===== src/rtl/sisc_ctrl_mc_if.sv =====
`default_nettype none
// +----------------------------------------------------------------------------+
// | Module   : sisc_ctrl_mc_if                                                 |
// | Purpose  : Bundles the SISC controller's datapath-facing signals: the IR   |
// |            fields, status flags and memory-ready inputs, plus every        |
// |            datapath control strobe the controller produces.                |
// | Modports : master - the controller (drives the control strobes)           |
// |            slave  - the datapath (drives opcode/mm/stat/mem_rdy)           |
// | Signals  : opcode[OPW], mm[STW], stat[STW], mem_rdy               -> ctrl   |
// |            rf_we wb_sel br_sel pc_rst pc_write pc_sel ir_load rb_sel       |
// |            mm_sel dm_we dm_req sp_push sp_pop ret_sel alu_op[4]  <- ctrl   |
// | Revision : 1.0  initial release                                            |
// +----------------------------------------------------------------------------+
interface sisc_ctrl_mc_if #(
  parameter int OPW = 4,
  parameter int STW = 4
);
  // Instruction / status side
  logic [OPW-1:0] opcode;
  logic [STW-1:0] mm;
  logic [STW-1:0] stat;
  logic           mem_rdy;

  // Datapath control side
  logic           rf_we;
  logic           wb_sel;
  logic           br_sel;
  logic           pc_rst;
  logic           pc_write;
  logic           pc_sel;
  logic           ir_load;
  logic           rb_sel;
  logic           mm_sel;
  logic           dm_we;
  logic [3:0]     alu_op;
  logic           dm_req;
  logic           sp_push;
  logic           sp_pop;
  logic           ret_sel;

  modport master (
    input  opcode, mm, stat, mem_rdy,
    output rf_we, wb_sel, br_sel, pc_rst, pc_write, pc_sel, ir_load,
           rb_sel, mm_sel, dm_we, alu_op, dm_req, sp_push, sp_pop, ret_sel
  );

  modport slave (
    output opcode, mm, stat, mem_rdy,
    input  rf_we, wb_sel, br_sel, pc_rst, pc_write, pc_sel, ir_load,
           rb_sel, mm_sel, dm_we, alu_op, dm_req, sp_push, sp_pop, ret_sel
  );

endinterface
`default_nettype wire


===== src/rtl/sisc_ctrl_mc.sv =====
`default_nettype none
// +----------------------------------------------------------------------------+
// | Module   : sisc_ctrl_mc                                                    |
// | Purpose  : Multi-cycle control FSM for the SISC datapath. Variable-length  |
// |            instruction paths (branches/jumps retire from DECODE), a data   |
// |            memory ready handshake with timeout, a real HALT state, a       |
// |            retired-instruction counter and optional CALL/RET stack control.|
// | Ports    : clk      in   clock, rising edge                                 |
// |            rst_f    in   asynchronous active-low reset                      |
// |            bus      ifc  sisc_ctrl_mc_if.master (IR fields, stat, mem_rdy,  |
// |                          all datapath control strobes)                     |
// |            halted   out  controller sits in HALT                           |
// |            fault    out  sticky error (MEM timeout, opcode 14, stack error) |
// |            instret  out  retired-instruction count, wraps mod 2^CNTW       |
// | Options  : CTRL_CALLRET_EN - when defined, CALL/RET drive the return-stack  |
// |            controls and a depth counter guards overflow/underflow; when    |
// |            undefined CALL/RET behave as NOOP and the stack strobes are 0.  |
// | Revision : 1.0  initial release                                            |
// +----------------------------------------------------------------------------+
module sisc_ctrl_mc #(
  parameter int OPW       = 4,
  parameter int STW       = 4,
  parameter int MEM_TO    = 15,
  parameter int STK_DEPTH = 8,
  parameter int CNTW      = 16
) (
  input  logic            clk,
  input  logic            rst_f,
  sisc_ctrl_mc_if.master  bus,
  output logic            halted,
  output logic            fault,
  output logic [CNTW-1:0] instret
);

  // --------------------------------------------------------------------------
  // Opcode map
  // --------------------------------------------------------------------------
  localparam logic [OPW-1:0] c_op_noop   = OPW'(0);
  localparam logic [OPW-1:0] c_op_reg_op = OPW'(1);
  localparam logic [OPW-1:0] c_op_reg_im = OPW'(2);
  localparam logic [OPW-1:0] c_op_swap   = OPW'(3);
  localparam logic [OPW-1:0] c_op_bra    = OPW'(4);
  localparam logic [OPW-1:0] c_op_brr    = OPW'(5);
  localparam logic [OPW-1:0] c_op_bne    = OPW'(6);
  localparam logic [OPW-1:0] c_op_bnr    = OPW'(7);
  localparam logic [OPW-1:0] c_op_jpa    = OPW'(8);
  localparam logic [OPW-1:0] c_op_jpr    = OPW'(9);
  localparam logic [OPW-1:0] c_op_lod    = OPW'(10);
  localparam logic [OPW-1:0] c_op_str    = OPW'(11);
  localparam logic [OPW-1:0] c_op_call   = OPW'(12);
  localparam logic [OPW-1:0] c_op_ret    = OPW'(13);
  localparam logic [OPW-1:0] c_op_rsv    = OPW'(14);
  localparam logic [OPW-1:0] c_op_hlt    = OPW'(15);

  // Wait counter only has to reach MEM_TO-1 before the timeout fires.
  localparam int             c_tw      = $clog2(MEM_TO + 1);
  localparam logic [c_tw-1:0] c_wait_last = c_tw'(MEM_TO - 1);

  typedef enum logic [2:0] {
    S_START     = 3'd0,
    S_FETCH     = 3'd1,
    S_DECODE    = 3'd2,
    S_EXECUTE   = 3'd3,
    S_MEM       = 3'd4,
    S_WRITEBACK = 3'd5,
    S_HALT      = 3'd6
  } state_t;

  state_t            r_state;
  state_t            w_next;
  logic [c_tw-1:0]   r_wait;
  logic              r_fault;
  logic [CNTW-1:0]   r_instret;
  logic              w_fault_set;
  logic              w_is_mem;
  logic              w_cond;
  logic              w_pos_br;

  assign w_is_mem = (bus.opcode == c_op_lod) || (bus.opcode == c_op_str);
  // Any selected status flag set
  assign w_cond   = |(bus.mm & bus.stat);
  // BRA/BRR branch on flag set; BNE/BNR branch on flag clear
  assign w_pos_br = (bus.opcode == c_op_bra) || (bus.opcode == c_op_brr);

`ifdef CTRL_CALLRET_EN
  localparam int              c_dw        = $clog2(STK_DEPTH + 1);
  localparam logic [c_dw-1:0] c_depth_max = c_dw'(STK_DEPTH);

  logic [c_dw-1:0] r_depth;

  // Push/pop strobes are only raised from DECODE after the bound check,
  // so the counter can never leave 0..STK_DEPTH.
  always_ff @(posedge clk or negedge rst_f) begin
    if (!rst_f) begin
      r_depth <= '0;
    end else if (bus.sp_push) begin
      r_depth <= r_depth + c_dw'(1);
    end else if (bus.sp_pop) begin
      r_depth <= r_depth - c_dw'(1);
    end
  end
`endif

  // --------------------------------------------------------------------------
  // State register
  // --------------------------------------------------------------------------
  always_ff @(posedge clk or negedge rst_f) begin
    if (!rst_f) begin
      r_state <= S_START;
    end else begin
      r_state <= w_next;
    end
  end

  // --------------------------------------------------------------------------
  // Next state and control outputs
  // --------------------------------------------------------------------------
  always_comb begin
    w_next       = r_state;
    w_fault_set  = 1'b0;
    halted       = 1'b0;
    bus.rf_we    = 1'b0;
    bus.wb_sel   = 1'b0;
    bus.br_sel   = 1'b0;
    bus.pc_rst   = 1'b0;
    bus.pc_write = 1'b0;
    bus.pc_sel   = 1'b0;
    bus.ir_load  = 1'b0;
    bus.rb_sel   = 1'b0;
    bus.mm_sel   = 1'b0;
    bus.dm_we    = 1'b0;
    bus.alu_op   = 4'd0;
    bus.dm_req   = 1'b0;
    bus.sp_push  = 1'b0;
    bus.sp_pop   = 1'b0;
    bus.ret_sel  = 1'b0;

    case (r_state)
      S_START: begin
        bus.pc_rst = 1'b1;
        w_next     = S_FETCH;
      end

      S_FETCH: begin
        bus.ir_load  = 1'b1;
        bus.pc_write = 1'b1;
        w_next       = S_DECODE;
      end

      S_DECODE: begin
        bus.pc_sel = 1'b1;
        case (bus.opcode)
          c_op_noop: begin
            w_next = S_FETCH;
          end
          c_op_bra, c_op_brr, c_op_bne, c_op_bnr: begin
            bus.br_sel   = (bus.opcode == c_op_bra) || (bus.opcode == c_op_bne);
            // An empty mask makes every conditional branch unconditional.
            bus.pc_write = (bus.mm == '0) || (w_pos_br ? w_cond : ~w_cond);
            w_next       = S_FETCH;
          end
          c_op_jpa, c_op_jpr: begin
            bus.br_sel   = (bus.opcode == c_op_jpa);
            bus.pc_write = 1'b1;
            w_next       = S_FETCH;
          end
          c_op_call: begin
`ifdef CTRL_CALLRET_EN
            bus.br_sel = 1'b1;
            if (r_depth == c_depth_max) begin
              w_fault_set = 1'b1;
              w_next      = S_HALT;
            end else begin
              bus.pc_write = 1'b1;
              bus.sp_push  = 1'b1;
              w_next       = S_FETCH;
            end
`else
            w_next = S_FETCH;
`endif
          end
          c_op_ret: begin
`ifdef CTRL_CALLRET_EN
            if (r_depth == '0) begin
              w_fault_set = 1'b1;
              w_next      = S_HALT;
            end else begin
              bus.ret_sel  = 1'b1;
              bus.pc_write = 1'b1;
              bus.sp_pop   = 1'b1;
              w_next       = S_FETCH;
            end
`else
            w_next = S_FETCH;
`endif
          end
          c_op_hlt: begin
            w_next = S_HALT;
          end
          c_op_rsv: begin
            w_fault_set = 1'b1;
            w_next      = S_HALT;
          end
          default: begin
            w_next = S_EXECUTE;
          end
        endcase
      end

      S_EXECUTE: begin
        case (bus.opcode)
          c_op_reg_op:        bus.alu_op = 4'd1;
          c_op_reg_im:        bus.alu_op = 4'd3;
          c_op_swap:          bus.alu_op = 4'd5;
          c_op_lod, c_op_str: bus.alu_op = 4'd4;
          default:            bus.alu_op = 4'd0;
        endcase
        bus.rb_sel = (bus.opcode == c_op_str);
        w_next     = S_MEM;
      end

      S_MEM: begin
        case (bus.opcode)
          c_op_reg_op:        bus.alu_op = 4'd0;
          c_op_reg_im:        bus.alu_op = 4'd2;
          c_op_swap:          bus.alu_op = 4'd5;
          c_op_lod, c_op_str: bus.alu_op = 4'd4;
          default:            bus.alu_op = 4'd0;
        endcase
        bus.mm_sel = ~bus.mm[STW-1];
        if (w_is_mem) begin
          // Request and write strobes stay flat for the whole wait.
          bus.dm_req = 1'b1;
          bus.dm_we  = (bus.opcode == c_op_str);
          bus.rb_sel = (bus.opcode == c_op_str);
          if (bus.mem_rdy) begin
            w_next = S_WRITEBACK;
          end else if (r_wait == c_wait_last) begin
            w_fault_set = 1'b1;
            w_next      = S_HALT;
          end
        end else begin
          w_next = S_WRITEBACK;
        end
      end

      S_WRITEBACK: begin
        bus.rf_we  = (bus.opcode == c_op_reg_op) || (bus.opcode == c_op_reg_im) ||
                     (bus.opcode == c_op_swap)   || (bus.opcode == c_op_lod);
        bus.wb_sel = (bus.opcode == c_op_lod);
        bus.mm_sel = ~bus.mm[STW-1];
        w_next     = S_FETCH;
      end

      S_HALT: begin
        halted = 1'b1;
      end

      default: begin
        w_next = S_START;
      end
    endcase
  end

  // --------------------------------------------------------------------------
  // MEM wait counter, sticky fault, retired-instruction counter
  // --------------------------------------------------------------------------
  always_ff @(posedge clk or negedge rst_f) begin
    if (!rst_f) begin
      r_wait <= '0;
    end else if (r_state != S_MEM) begin
      // Held at zero outside MEM so each access starts a fresh count.
      r_wait <= '0;
    end else if (w_is_mem && !bus.mem_rdy) begin
      r_wait <= r_wait + c_tw'(1);
    end
  end

  always_ff @(posedge clk or negedge rst_f) begin
    if (!rst_f) begin
      r_fault <= 1'b0;
    end else if (w_fault_set) begin
      r_fault <= 1'b1;
    end
  end

  always_ff @(posedge clk or negedge rst_f) begin
    if (!rst_f) begin
      r_instret <= '0;
    end else if (((r_state == S_DECODE) || (r_state == S_WRITEBACK)) &&
                 (w_next == S_FETCH)) begin
      r_instret <= r_instret + CNTW'(1);
    end
  end

  assign fault   = r_fault;
  assign instret = r_instret;

endmodule
`default_nettype wire

===== src/flat_wrapper.sv =====
// flat-port wrapper written by rule: the top's interface ports become plain ports
module sisc_ctrl_mc_flat 
#(
  parameter int OPW       = 4,
  parameter int STW       = 4,
  parameter int MEM_TO    = 15,
  parameter int STK_DEPTH = 8,
  parameter int CNTW      = 16
)
  (clk, rst_f, halted, fault, instret, bus_opcode, bus_mm, bus_stat, bus_mem_rdy, bus_rf_we, bus_wb_sel, bus_br_sel, bus_pc_rst, bus_pc_write, bus_pc_sel, bus_ir_load, bus_rb_sel, bus_mm_sel, bus_dm_we, bus_alu_op, bus_dm_req, bus_sp_push, bus_sp_pop, bus_ret_sel);
  sisc_ctrl_mc_if #(.OPW(OPW), .STW(STW)) bus_i ();
  input  logic clk;
  input  logic rst_f;
  output logic halted;
  output logic fault;
  output logic [CNTW-1:0] instret;
  input wire logic [$bits(bus_i.opcode)-1:0] bus_opcode;
  input wire logic [$bits(bus_i.mm)-1:0] bus_mm;
  input wire logic [$bits(bus_i.stat)-1:0] bus_stat;
  input wire logic [$bits(bus_i.mem_rdy)-1:0] bus_mem_rdy;
  output wire logic [$bits(bus_i.rf_we)-1:0] bus_rf_we;
  output wire logic [$bits(bus_i.wb_sel)-1:0] bus_wb_sel;
  output wire logic [$bits(bus_i.br_sel)-1:0] bus_br_sel;
  output wire logic [$bits(bus_i.pc_rst)-1:0] bus_pc_rst;
  output wire logic [$bits(bus_i.pc_write)-1:0] bus_pc_write;
  output wire logic [$bits(bus_i.pc_sel)-1:0] bus_pc_sel;
  output wire logic [$bits(bus_i.ir_load)-1:0] bus_ir_load;
  output wire logic [$bits(bus_i.rb_sel)-1:0] bus_rb_sel;
  output wire logic [$bits(bus_i.mm_sel)-1:0] bus_mm_sel;
  output wire logic [$bits(bus_i.dm_we)-1:0] bus_dm_we;
  output wire logic [$bits(bus_i.alu_op)-1:0] bus_alu_op;
  output wire logic [$bits(bus_i.dm_req)-1:0] bus_dm_req;
  output wire logic [$bits(bus_i.sp_push)-1:0] bus_sp_push;
  output wire logic [$bits(bus_i.sp_pop)-1:0] bus_sp_pop;
  output wire logic [$bits(bus_i.ret_sel)-1:0] bus_ret_sel;
  assign bus_i.opcode = bus_opcode;
  assign bus_i.mm = bus_mm;
  assign bus_i.stat = bus_stat;
  assign bus_i.mem_rdy = bus_mem_rdy;
  assign bus_rf_we = bus_i.rf_we;
  assign bus_wb_sel = bus_i.wb_sel;
  assign bus_br_sel = bus_i.br_sel;
  assign bus_pc_rst = bus_i.pc_rst;
  assign bus_pc_write = bus_i.pc_write;
  assign bus_pc_sel = bus_i.pc_sel;
  assign bus_ir_load = bus_i.ir_load;
  assign bus_rb_sel = bus_i.rb_sel;
  assign bus_mm_sel = bus_i.mm_sel;
  assign bus_dm_we = bus_i.dm_we;
  assign bus_alu_op = bus_i.alu_op;
  assign bus_dm_req = bus_i.dm_req;
  assign bus_sp_push = bus_i.sp_push;
  assign bus_sp_pop = bus_i.sp_pop;
  assign bus_ret_sel = bus_i.ret_sel;
  sisc_ctrl_mc #(.OPW(OPW), .STW(STW), .MEM_TO(MEM_TO), .STK_DEPTH(STK_DEPTH), .CNTW(CNTW)) u_core (.clk(clk), .rst_f(rst_f), .bus(bus_i), .halted(halted), .fault(fault), .instret(instret));
endmodule

===== config.mk =====
export PLATFORM = ihp-sg13g2
export DESIGN_NAME = sisc_ctrl_mc_flat
export DESIGN_NICKNAME = d
export VERILOG_FILES = /design/src/rtl/sisc_ctrl_mc_if.sv /design/src/rtl/sisc_ctrl_mc.sv /design/src/flat_wrapper.sv
export SDC_FILE = /design/constraint.sdc
export NUM_CORES = 1
export LEC_CHECK = 0
export CAP_MARGIN = 10
export CORE_ASPECT_RATIO = 1.75
export CORE_MARGIN = 24
export CORE_UTILIZATION = 30
export CTS_BUF_LIST = sg13g2_buf_2 sg13g2_buf_4 sg13g2_buf_8
export DETAILED_ROUTE_END_ITERATION = 10
export DONT_BUFFER_PORTS = 1
export HOLD_SLACK_MARGIN = 0.06
export SETUP_SLACK_MARGIN = 0.02
export SLEW_MARGIN = 20
export SYNTH_ARGS = -nofsm -noshare
export SYNTH_HDL_FRONTEND = slang
export SYNTH_SLANG_ARGS = --single-unit

===== constraint.sdc =====
create_clock -name clk -period 2.95 [get_ports clk]
set_input_delay 0.4425 -clock clk [delete_from_list [all_inputs] [get_ports clk]]
set_output_delay 0.4425 -clock clk [all_outputs]
set_load 0.005 [all_outputs]

**After elaboration in Yosys (flattened, before gate mapping)**

Index checks and enable logic that the tools add are counted.

- Register bits: 24
- Bits of input ports: 15
- Output and inout bits: 36
- Word-level logic and storage cells: 88

- Add/subtract/negate cells: 2
- Equality and inequality tests: 24
- Multiplexer cells: 32
- Bitwise operators: 3
- Reductions and logical operators: 23

Operators with widths:

| kind | number |
|---|---|
| $eq A4 B4 Y1 const B | 9 |
| $pmux W3 S6 | 1 |
| $mux W1 | 17 |
| $add A16 B1 Y16 const B | 1 |
| $eq A4 B3 Y1 const B | 4 |
| $pmux W3 S4 | 1 |
| $pmux W1 S2 | 5 |
| $reduce_or A2 Y1 | 5 |
| $eq A3 B3 Y1 const B | 3 |
| $mux W3 | 3 |
| $pmux W3 S3 | 1 |
| $reduce_or A9 Y1 | 1 |
| $eq A4 B2 Y1 const B | 2 |
| $logic_not A4 Y1 | 2 |
| $logic_or A1 B1 Y1 | 8 |
| $mux W4 | 2 |
| $pmux W4 S2 | 1 |
| $reduce_or A4 Y1 | 2 |
| $eq A3 B1 Y1 const B | 2 |
| $eq A3 B2 Y1 const B | 2 |
| $pmux W3 S2 | 1 |
| $add A4 B1 Y4 const B | 1 |
| $and A4 B4 Y4 | 1 |
| $eq A4 B1 Y1 const B | 1 |
| other kinds (6) | 8 |

**Logic depth before layout (Yosys ltp)**

Gate-level depths: netlist of the first run.

- Depth after elaboration: 7
- Depth in mapped cells: 8
- Depth with buffers taken out: 5

**Worst setup path before layout of the first run**

OpenSTA, ideal clock, no wires.

- Path kind: input to register
- From: input port bus_opcode[1]
- To: register u_core.r_instret[10], in the netlist u_core.instret[10]
- Setup time: 123 ps
- Data arrival time: 1229 ps
- Required time: 2827 ps
- Path slack: 1598 ps
- Stages: 8
- Path buffers: 3
- Cells stage by stage: buf_16 -> nand3b_1 -> nor2_2 -> a221oi_1 -> buf_4 -> buf_8 -> nand4_1 -> xnor2_1

- Word-level cells in the longest chain between the ends: 6
- Elaborated cells between the ends (all ways): 21
- Those cells by class: eq/ne: 13; mux: 3; reduce/logical: 5

RTL lines:

| item | RTL line | text |
|---|---|---|
| start, declared | flat_wrapper.sv:17 | `input wire logic [$bits(bus_i.opcode)-1:0] bus_opcode;` |
| $eq A4 B3 Y1, or another cell as far along | sisc_ctrl_mc.sv:152 | `case (bus.opcode)` |
| $reduce_or A9 Y1 (no source line), or another cell as far along | - |  |
| $pmux W3 S2 or $mux W3 (tied branches) | sisc_ctrl_mc.sv:152, sisc_ctrl_mc.sv:231 |  |
| $pmux W3 S6 * | sisc_ctrl_mc.sv:138 | `case (r_state)` |
| $eq A3 B1 Y1 * | sisc_ctrl_mc.sv:291 | `(w_next == S_FETCH)) begin` |
| $logic_and A1 B1 Y1 * | sisc_ctrl_mc.sv:290 | `end else if (((r_state == S_DECODE) \|\| (r_state == S_WRITEBACK)) &&` |
| end signal, assigned | sisc_ctrl_mc.sv:292 | `r_instret <= r_instret + CNTW'(1);` |
| end, declared | sisc_ctrl_mc.sv:73 | `logic [CNTW-1:0] r_instret;` |

Every way passes the cells marked *; elsewhere a longest branch is shown, timed or not.
A chain may end at the register's enable or synchronous reset.

**Final worst setup path of the first run**

- From: register u_core.r_state[0]
- To: register u_core.r_instret[2], in the netlist u_core.instret[2]

- Word-level cells in the longest chain between the ends: 6
- Elaborated cells between the ends (all ways): 15
- Those cells by class: eq/ne: 7; mux: 4; reduce/logical: 4

RTL lines:

| item | RTL line | text |
|---|---|---|
| start, declared | sisc_ctrl_mc.sv:69 | `state_t r_state;` |
| start signal, assigned | sisc_ctrl_mc.sv:111 | `r_state <= w_next;` |
| $mux W3 | sisc_ctrl_mc.sv:238 | `end else if (r_wait == c_wait_last) begin` |
| $mux W3 | sisc_ctrl_mc.sv:236 | `if (bus.mem_rdy) begin` |
| $mux W3 | sisc_ctrl_mc.sv:231 | `if (w_is_mem) begin` |
| $pmux W3 S6 | sisc_ctrl_mc.sv:138 |  |
| $eq A3 B1 Y1 | sisc_ctrl_mc.sv:291 |  |
| $logic_and A1 B1 Y1 * | sisc_ctrl_mc.sv:290 |  |

Marks and branches as above.

==> flow_summary.yaml, run 1 <==
clock_network:
  clockRootBuffer: "buf_4"
  cts_setup_buffers: 0
  clkTransAtPathRegs_ns: 0.04
  holdBufCountCts: 0
  cts_inserted_buffers: 5
  h-tree-depth: 2
  cts_resized: 0
  cts_buffer_depth: 2
  clk_latency_ns: 0.19
  cts_tree: "done"
  cts.sinks: 24
floorplanning:
  taps: 0
  floorplan.initialDensity_pct: 30.8
  die-height_um: 172
  io_pins: 51
  core_area_mm2: 0.00859
  rows: 32
  design.die.area_mm2: 0.0205
  die_w_um: 119
setup_path:
  cp_max_fo: 8
  worstPathArrival_ns: 1.61
  max_stage_delay_ns: 0.21
  critical_path_required_ns: 3.02
  ff2ff_setup_slack_ns: 1.41
  endpoint_kind: "flop"
  rr_worst_depth: 8
  cp_slowest_cell: "dfrbpq_1"
  crit_type: "flop to flop"
  r2r_start: "u_core.r_state[0]"
  worst_setup_path_start_kind: "flop"
  critPathMostFrequentCell: "buf_1"
  crit_path_cell_trace: "buf_1, inv_1, nand2_2, o21ai_1, buf_1, buf_1, nand4_1, xnor2_1"
  crit_path_start: "u_core.r_state[0]"
  r2r_end: "u_core.instret[2]"
route:
  antenna_left: 0
  wire_per_inst_um: 30.8
  wl_metal3_um: 2130
  vias: 1064
  drt_first_pass_iters: 4
  wirelength_metal2_um: 2930
  avgViaCountPerCell: 6.45
  maxUsedRoutingLayer: "Metal4"
  dr.first_iter.drc_count: 62
  drc: 0
  drt-total-wl_um: 5090
  wl_metal4_um: 25
global_route:
  track_usage_pct: 3.54
  grt_start_max_net_pins: 25
  overflow: 0
  grt_pass1_vias: 1090
  antenna_found_initial: 0
  grt_pass1_wl_um: 7550
power_and_ir_drop:
  combinationalPowerShare_pct: 24.9
  switching_power_mw: 0.253
  switching_share_pct: 27.3
  power.share.clock_pct: 13.8
  p_int_mw: 0.672
  powerDensity_mw_per_mm2: 357
  leakage_nw: 383
  power_frac_seq_pct: 61.2
  peakVddDrop_mv: 2.16
synth:
  netlist.area_leader.share_pct: 44.4
  seq_area_frac_synth_pct: 44.4
  syn_area_mm2: 0.00265
  synth_area_leaders: "dfrbpq_1 (44%), xnor2_1 (9.9%), nand4_1 (4.9%)"
  syn_area_per_cell_um2: 16.3
  synth-seq-cells: 24
  ys_types: 33
  synthCells: 163
  synth_comb_area_leader: "simple AND/OR/NAND/NOR gates"
  synth_area_leader_cell: "dfrbpq_1"
  synth_compound_area_share_pct: 6.09
  synth_ff_type: "dfrbpq_1"
  synth-xor-area-share_pct: 11.0
  synthMuxAreaShare_pct: 0.684
  synthSimpleGateAreaFrac_pct: 28.7
  ys_warn_count: 1
sta:
  skew_ns: 0.00235
  fin_setup_tns_ns: 0
  period_minus_slack_ns: 1.54
  setup_violations: 0
  fanout_violations: 0
  final_hold_viol_count: 0
  slew_headroom_pct: 86.9
  slew_viol_final: 0
  fmax_mhz: 650
  fin_crit_sh_pct: 52.2
  grt_setup_unrepaired: "no"
  tightest_slew_ns: 0.328
flow_run:
  drv_cap: 0
final_layout:
  area_growth_pct: -2.12
  nFillCells: 574
  antenna_cells: 0
  register_area_mm2: 0.00118
  finalNonFillerCells: 165
  drive_gt1_share_pct: 5.45
  multi_input_area_mm2: 0.00123
  final_nets: 182
status:
  status: "completed"
min_path:
  hp-start: "u_core.instret[8]"
  hold_depth: 1
  hold_class: "flop to flop"
  hold_end: "u_core.instret[8]"
placement:
  routabilityCongestion: 0.558
  port_buffers: 0
  hpwl_um: 4240
  dp_cells: 160
==> cells in the mapped netlist, types with 5 or more instances <==
| master | instances |
|---|---|
| nand4_1 | 12 |
| nand3_1 | 6 |
| a21oi_1 | 6 |
| o21ai_1 | 5 |
| buf_4 | 5 |
| and2_1 | 6 |
| nand2_1 | 11 |
| nor2_1 | 15 |
| xnor2_1 | 18 |
| inv_1 | 8 |
| and3_1 | 5 |
| dfrbpq_1 | 24 |
==> cell usage in the layout (no fill, tap or decap), drive strengths merged, types with 6 or more instances in the layout <==
cell type	n
nand4	12
a21oi	6
nand2	12
buf	11
dfrbpq	24
inv	8
and2	6
xnor2	18
nor2	16
nand3	6
==> worst max-delay path: cells and delay by family (launching register included) <==
kind | cells | cell delay (ns)
AND/OR/NAND/NOR | 2 | 0.28
flip-flops | 1 | 0.21
buffers and inverters | 4 | 0.61
XOR/XNOR | 1 | 0.12
AO/OA/AOI/OAI | 1 | 0.20
==> cells by family (layout without fill, tap and decap cells) <==
| kind of cell | Yosys count | in the layout |
|---|---|---|
| simple gates | 81 | 81 |
| other cells | 1 | 4 |
| flops | 24 | 24 |
| buf+inv | 20 | 19 |
| compound gates | 16 | 16 |
| xor+xnor | 20 | 20 |
| mux | 1 | 1 |
==> routing by layer <==
layer   global-route usage (%)  vias to the layer above
Metal4                       0                        0
Metal5                       0                        -
Metal3                    5.04                        7
Metal2                    9.74                      487
Metal1                       -                      570
==> metrics by stage <==
step / setup WS (ns) / area [um2] / util (%) / total power [mW] / hold slack (ns)
finish: 1.41 / 2590 / 30.2 / 0.925 / 0.314
global route: 1.23 / 2590 / 30.2 / 0.985 / 0.340
CTS: 1.40 / 2590 / 30.2 / 0.938 / 0.324
detailed placement: 1.33 / 2520 / 29.3 / 0.809 / 0.311
global placement: 1.40 / 2520 / 29.3 / 0.806 / 0.309
floorplan: 1.60 / 2670 / - / 0.792 / 0.268
==> worst max-delay path by stage <==
stage                          to  slack, ns
2_1_floorplan  u_core.instret[10]       1.60
3_3_place_gp    u_core.instret[4]       1.40
3_5_place_dp    u_core.instret[2]       1.33
4_1_cts             bus_alu_op[1]       1.40
5_1_grt         u_core.instret[2]       1.23
6_report        u_core.instret[2]       1.41
==> power by group through the flow <==
stage	combinational, mW	clock (mW)	sequential (mW)
2_1_floorplan	0.233	0	0.559
3_3_place_gp	0.232	0	0.574
3_5_place_dp	0.234	0	0.575
4_1_cts	0.235	0.134	0.570
5_1_grt	0.263	0.146	0.576
6_report	0.231	0.128	0.567
==> sequential cells by signal, summed over array words and instances, names as in the netlist <==
register        count
u_core.r_wait       4
u_core.r_state      3
u_core.fault        1
u_core.instret     16
==> area by class of cell <==
class	count	share of cell area, %
clock buffers	5	2.80
tie cells	4	1.12
repair buffers	6	1.68
multi-input cells	118	47.4
flip-flops and latches	24	45.3
inverters	8	1.68
No activity file was read; power rests on OpenSTA's default activity.
==> run 2, diff against run 1 <==
==> constraint.sdc (replaced) <==
create_clock -name clk -period 1.4 [get_ports clk]
set_input_delay 0.21 -clock clk [delete_from_list [all_inputs] [get_ports clk]]
set_output_delay 0.21 -clock clk [all_outputs]
set_load 0.005 [all_outputs]
==> run 2 against run 1 <==
  * Sequential share of layout area is 1.3 points lower
  * Critical path depth decreased by 1
  * Setup slack got worse by 1.2 ns
  * Flip-flop and latch count stayed put
  * Sequential power rose by 110%
  * Register-to-register slack worse by 1.2 ns
  * Highest routed layer unchanged
==> flow_summary.yaml, run 2 (synthesized netlist as in run 1, its figures left out) <==
status:
  status: "completed"
route:
  vias: 1069
  dr.first_iter.drc_count: 80
  drc: 0
  wire_per_inst_um: 31.0
  drt-total-wl_um: 5270
  antenna_left: 0
  avgViaCountPerCell: 6.29
  drt_first_pass_iters: 4
final_layout:
  drive_gt1_share_pct: 10.0
  area_growth_pct: 0.821
  final_nets: 187
  largest_register_ffs: 16
  antenna_cells: 0
  final_common_cell: "dfrbpq_1"
  final_cell_mix: "dfrbpq_1 (23), xnor2_1 (18), nor2_1 (15)"
setup_path:
  cp_slowest_cell: "dfrbpq_1"
  critical_path_required_ns: 1.48
  max_stage_delay_ns: 0.23
  ff2ff_setup_slack_ns: 0.17
  crit_path_cell_trace: "buf_1, inv_1, nand2_2, o21ai_1, buf_2, nand4_1, xnor2_1"
  worst_setup_path_start_kind: "flop"
  endpoint_kind: "flop"
  cp_max_fo: 8
  worstPathArrival_ns: 1.31
  crit_type: "flop to flop"
clock_network:
  cts.sinks: 24
  cts_setup_buffers: 0
  cts_resized: 0
  h-tree-depth: 2
  holdBufCountCts: 0
  cts_tree: "done"
  clockRootBuffer: "buf_4"
  clkTransAtPathRegs_ns: 0.04
  clk_latency_ns: 0.19
  cts_buffer_depth: 2
  cts_inserted_buffers: 5
global_route:
  grt_start_max_net_pins: 25
  grt_pass1_vias: 1045
  overflow: 0
  grt_pass1_wl_um: 7820
  track_usage_pct: 3.68
  antenna_found_initial: 0
power_and_ir_drop:
  power.share.clock_pct: 13.6
  p_int_mw: 1.45
  combinationalPowerShare_pct: 26.2
  power_frac_seq_pct: 60.2
  leakage_nw: 375
  peakVddDrop_mv: 6.75
  switching_share_pct: 27.4
  switching_power_mw: 0.547
  powerDensity_mw_per_mm2: 746
floorplanning:
  io_pins: 51
  design.die.area_mm2: 0.0205
  core_area_mm2: 0.00859
  die_w_um: 119
  rows: 32
  die-height_um: 172
  taps: 0
  floorplan.initialDensity_pct: 30.8
sta:
  fin_crit_sh_pct: 87.9
  slew_viol_final: 0
  slew_headroom_pct: 89.5
  worst_slack_ns: 0.169
  setup_violations: 0
  fmax_mhz: 812
  period_minus_slack_ns: 1.23
  holdWs_ns: 0.117
  grt_setup_unrepaired: "no"
  skew_ns: 0.00261
  fin_setup_tns_ns: 0
  final_hold_viol_count: 0
  tightest_slew_ns: 0.263
  fanout_violations: 0
flow_run:
  drv_cap: 0
min_path:
  hold_class: "input port to async pin"
placement:
  pre_cts_ws_ns: 0.103
  port_buffers: 0
  routabilityCongestion: 0.546
  hpwl_um: 4360
[run 2: cell types whose count changed in the layout (fill, tap and decap cells not counted)]
cell      before  now
buf_1          6    7
buf_2          0    4
dfrbpq_1      24   23
dfrbpq_2       0    1
nor4_1         4    1
nor4_2         0    3
[run 2: critical path, delay by kind of cell (launching register included)]
kind / cells / cell delay [ns]
AOI/OAI and AO/OA: 1 / 0.19
DFF: 1 / 0.23
and+or+nand+nor: 2 / 0.21
buffers and inverters: 3 / 0.38
xor gates and xnor gates: 1 / 0.11
[run 2: through the flow]
step | cell area (um2) | util, % | cells | power, mW
after CTS | 2630 | 30.6 | 170 | 2.00
after global placement | 2560 | 29.8 | 165 | 1.72
final | 2670 | 31.1 | 170 | 1.99
after floorplan | 2670 | - | 166 | 1.67
after global routing | 2670 | 31.1 | 170 | 2.13
after detailed placement | 2560 | 29.8 | 165 | 1.72
[run 2: final cells by class]
class	instances	area, um2
timing repair buffer	11	87.1
multi-input combinational	118	1260
tie	4	29.0
sequential	24	1180
fill	582	5920
clock buffer	5	72.6
inverter	8	43.5
[run 2: worst paths after layout]
check,to,start,cells past startpoint
setup reg to reg,u_core.instret[2],u_core.r_state[0],7
hold / removal,u_core.instret[1],rst_f,0
min in group clk,u_core.r_wait[0],bus_mem_rdy,3
setup / recovery,u_core.instret[2],u_core.r_state[0],7
max in group asynchronous,u_core.instret[12],rst_f,0
hold reg to reg,u_core.instret[9],u_core.instret[9],1
[run 2: layer usage]
layer | vias to the layer above | part of all wire [%] | track usage (%) | wire length [um]
Metal5 | - | 0 | 0 | 0
Metal1 | 581 | - | - | -
Metal4 | 0 | 0.93 | 0 | 49
Metal3 | 9 | 41 | 5.11 | 2180
Metal2 | 479 | 58 | 10.3 | 3040
[run 2: power groups by stage]
stage / registers, mW / logic, mW / clock network, mW
after detailed placement: 1.22 / 0.507 / 0
after global routing: 1.22 / 0.595 / 0.310
final: 1.20 / 0.522 / 0.271
after floorplan: 1.18 / 0.491 / 0
after CTS: 1.20 / 0.509 / 0.283
after global placement: 1.21 / 0.502 / 0
==> run 3, diff against run 2 <==
--- a/config.mk
+++ b/config.mk
@@ -6,13 +6,12 @@
 export NUM_CORES = 1
 export LEC_CHECK = 0
 export CAP_MARGIN = 10
-export CORE_ASPECT_RATIO = 1.75
 export CORE_MARGIN = 24
-export CORE_UTILIZATION = 30
+export CORE_UTILIZATION = 40
 export CTS_BUF_LIST = sg13g2_buf_2 sg13g2_buf_4 sg13g2_buf_8
 export DETAILED_ROUTE_END_ITERATION = 10
 export DONT_BUFFER_PORTS = 1
-export HOLD_SLACK_MARGIN = 0.06
+export HOLD_SLACK_MARGIN = 0.15
 export SETUP_SLACK_MARGIN = 0.02
 export SLEW_MARGIN = 20
 export SYNTH_ARGS = -nofsm -noshare
==> run 3 against run 2 <==
  * First-iteration DRC count down 16%
  * Combinational power up 5.2%
  * Sequential power about the same
  * Global-route usage up 0.61 points
  * Fmax down 2.8%
  * Design area up 1.1%
  * Largest power group unchanged
  * Power up 1.7%
  * Critical path type unchanged
  * Utilization up 13 points
  * Via count up 6.3%
==> flow_summary.yaml, run 3 (synthesized netlist as in run 1, its figures left out) <==
status:
  status: "completed"
sta:
  worst_slack_ns: 0.133
  fmax_mhz: 789
  fin_setup_tns_ns: 0
  slew_viol_final: 0
  tightest_slew_ns: 0.249
  fanout_violations: 0
  setup_violations: 0
  final_hold_viol_count: 0
  grt_setup_unrepaired: "no"
  fin_crit_sh_pct: 90.5
  slew_headroom_pct: 90.1
  period_minus_slack_ns: 1.27
  skew_ns: 0.00295
global_route:
  overflow: 0
  antenna_found_initial: 0
  grt_use_metal4_pct: 0
  grt_start_max_net_pins: 25
  grt_pass1_vias: 1098
  busiest_layer: "Metal2"
  track_usage_pct: 4.28
  grt_use_metal3_pct: 6.67
  metal2_usage_pct: 11.0
  grt_pass1_wl_um: 7730
final_layout:
  fin_area_mm2: 0.00270
  final_common_cell: "dfrbpq_1"
  final_cell_mix: "dfrbpq_1 (23), xnor2_1 (18), nor2_1 (15)"
  largest_register_ffs: 16
  antenna_cells: 0
  final_nets: 192
  drive_gt1_share_pct: 8.57
  area_growth_pct: 1.92
route:
  wl_metal3_um: 2310
  dr.first_iter.drc_count: 67
  avgViaCountPerCell: 6.49
  antenna_left: 0
  drt_first_pass_iters: 4
  wirelength_metal2_um: 2860
  wire_per_inst_um: 29.8
  drc: 0
  vias: 1136
  drt-total-wl_um: 5210
  wl_metal4_um: 35
min_path:
  hold_class: "input port to flop"
  hold_end: "u_core.r_wait[0]"
  hp-start: "bus_mem_rdy"
  hold_depth: 3
floorplanning:
  rows: 20
  die-height_um: 129
  io_pins: 51
  taps: 0
  die_w_um: 129
  design.die.area_mm2: 0.0167
  floorplan.initialDensity_pct: 43.2
  core_area_mm2: 0.00613
setup_path:
  r2r_end: "u_core.instret[12]"
  cp_slowest_cell: "dfrbpq_1"
  critical_path_required_ns: 1.47
  max_stage_delay_ns: 0.22
  endpoint_kind: "flop"
  worstPathArrival_ns: 1.34
  crit_type: "flop to flop"
  worst_setup_path_start_kind: "flop"
  r2r_start: "u_core.r_state[1]"
  rr_worst_depth: 6
  ff2ff_setup_slack_ns: 0.13
  crit_path_cell_trace: "nor2b_2, nand2_2, o21ai_1, buf_1, nand4_1, xnor2_1"
  cp_max_fo: 6
placement:
  port_buffers: 0
  routabilityCongestion: 0.511
  pre_cts_ws_ns: 0.0583
  placed_cell_area_mm2: 0.00254
  hpwl_um: 4180
power_and_ir_drop:
  powerDensity_mw_per_mm2: 751
  leakage_nw: 224
  total_power_mw: 2.03
  peakVddDrop_mv: 4.09
flow_run:
  drv_cap: 0
clock_network:
  cts.sinks: 24
  clkTransAtPathRegs_ns: 0.04
  clockRootBuffer: "buf_4"
  cts_tree: "done"
  h-tree-depth: 2
  clk_latency_ns: 0.19
  cts_inserted_buffers: 5
  cts_buffer_depth: 2
[run 3: worst max path at each step]
stage          slack (ns)               from  depth (start not counted)                 end
2_1_floorplan        0.27  u_core.r_state[1]                          7  u_core.instret[10]
3_3_place_gp         0.08  u_core.r_state[1]                          6   u_core.instret[4]
3_5_place_dp         0.06  u_core.r_state[1]                          6   u_core.instret[7]
4_1_cts              0.03  u_core.r_state[1]                          6   u_core.instret[7]
5_1_grt              0.02  u_core.r_state[1]                          8  u_core.instret[12]
6_report             0.13  u_core.r_state[1]                          6  u_core.instret[12]
[run 3: report_power, final]
part | total [mW] | internal [mW] | switching, mW
Combinational | 0.549 | 0.222 | 0.327
Sequential | 1.21 | 1.10 | 0.107
Clock | 0.268 | 0.132 | 0.137
[run 3: worst max-delay path: cells and delay by family, from the launching register on]
kind | cells | cell delay (ns)
simple gates | 3 | 0.42
flops | 1 | 0.22
compound gates | 1 | 0.19
buf+inv | 1 | 0.18
xor+xnor | 1 | 0.12
[run 3: what timing repair did]
| item | CTS | global route |
|---|---|---|
| hold buffers | 1 | 0 |
| setup buffers | 0 | 2 |
| setup endpoints to repair | 0 | 16 |
| resized for setup | 0 | 5 |
| endpoints found under the hold margin | 24 | 0 |
[run 3: cell type report]
type                            count  area, um2
Sequential cell                    24       1180
Inverter                            8       43.5
Timing Repair Buffer               16        129
Multi-Input combinational cell    118       1250
Clock buffer                        5       72.6
Tie cell                            4       29.0
Fill cell                         374       3430
[run 3: per-layer routing]
layer / vias up / part of all wire, %
Metal1: 590 / -
Metal2: 534 / 55
Metal3: 12 / 44
Metal4: 0 / 0.67
Metal5: - / 0
[run 3: stage by stage]
stage	instances	hold slack, ns	utilization, %
detailed placement	163	0.300	41.5
CTS	169	0.200	42.9
global placement	163	0.298	41.5
global route	175	0.196	44.1
finish	175	0.208	44.1
floorplan	166	0.268	-
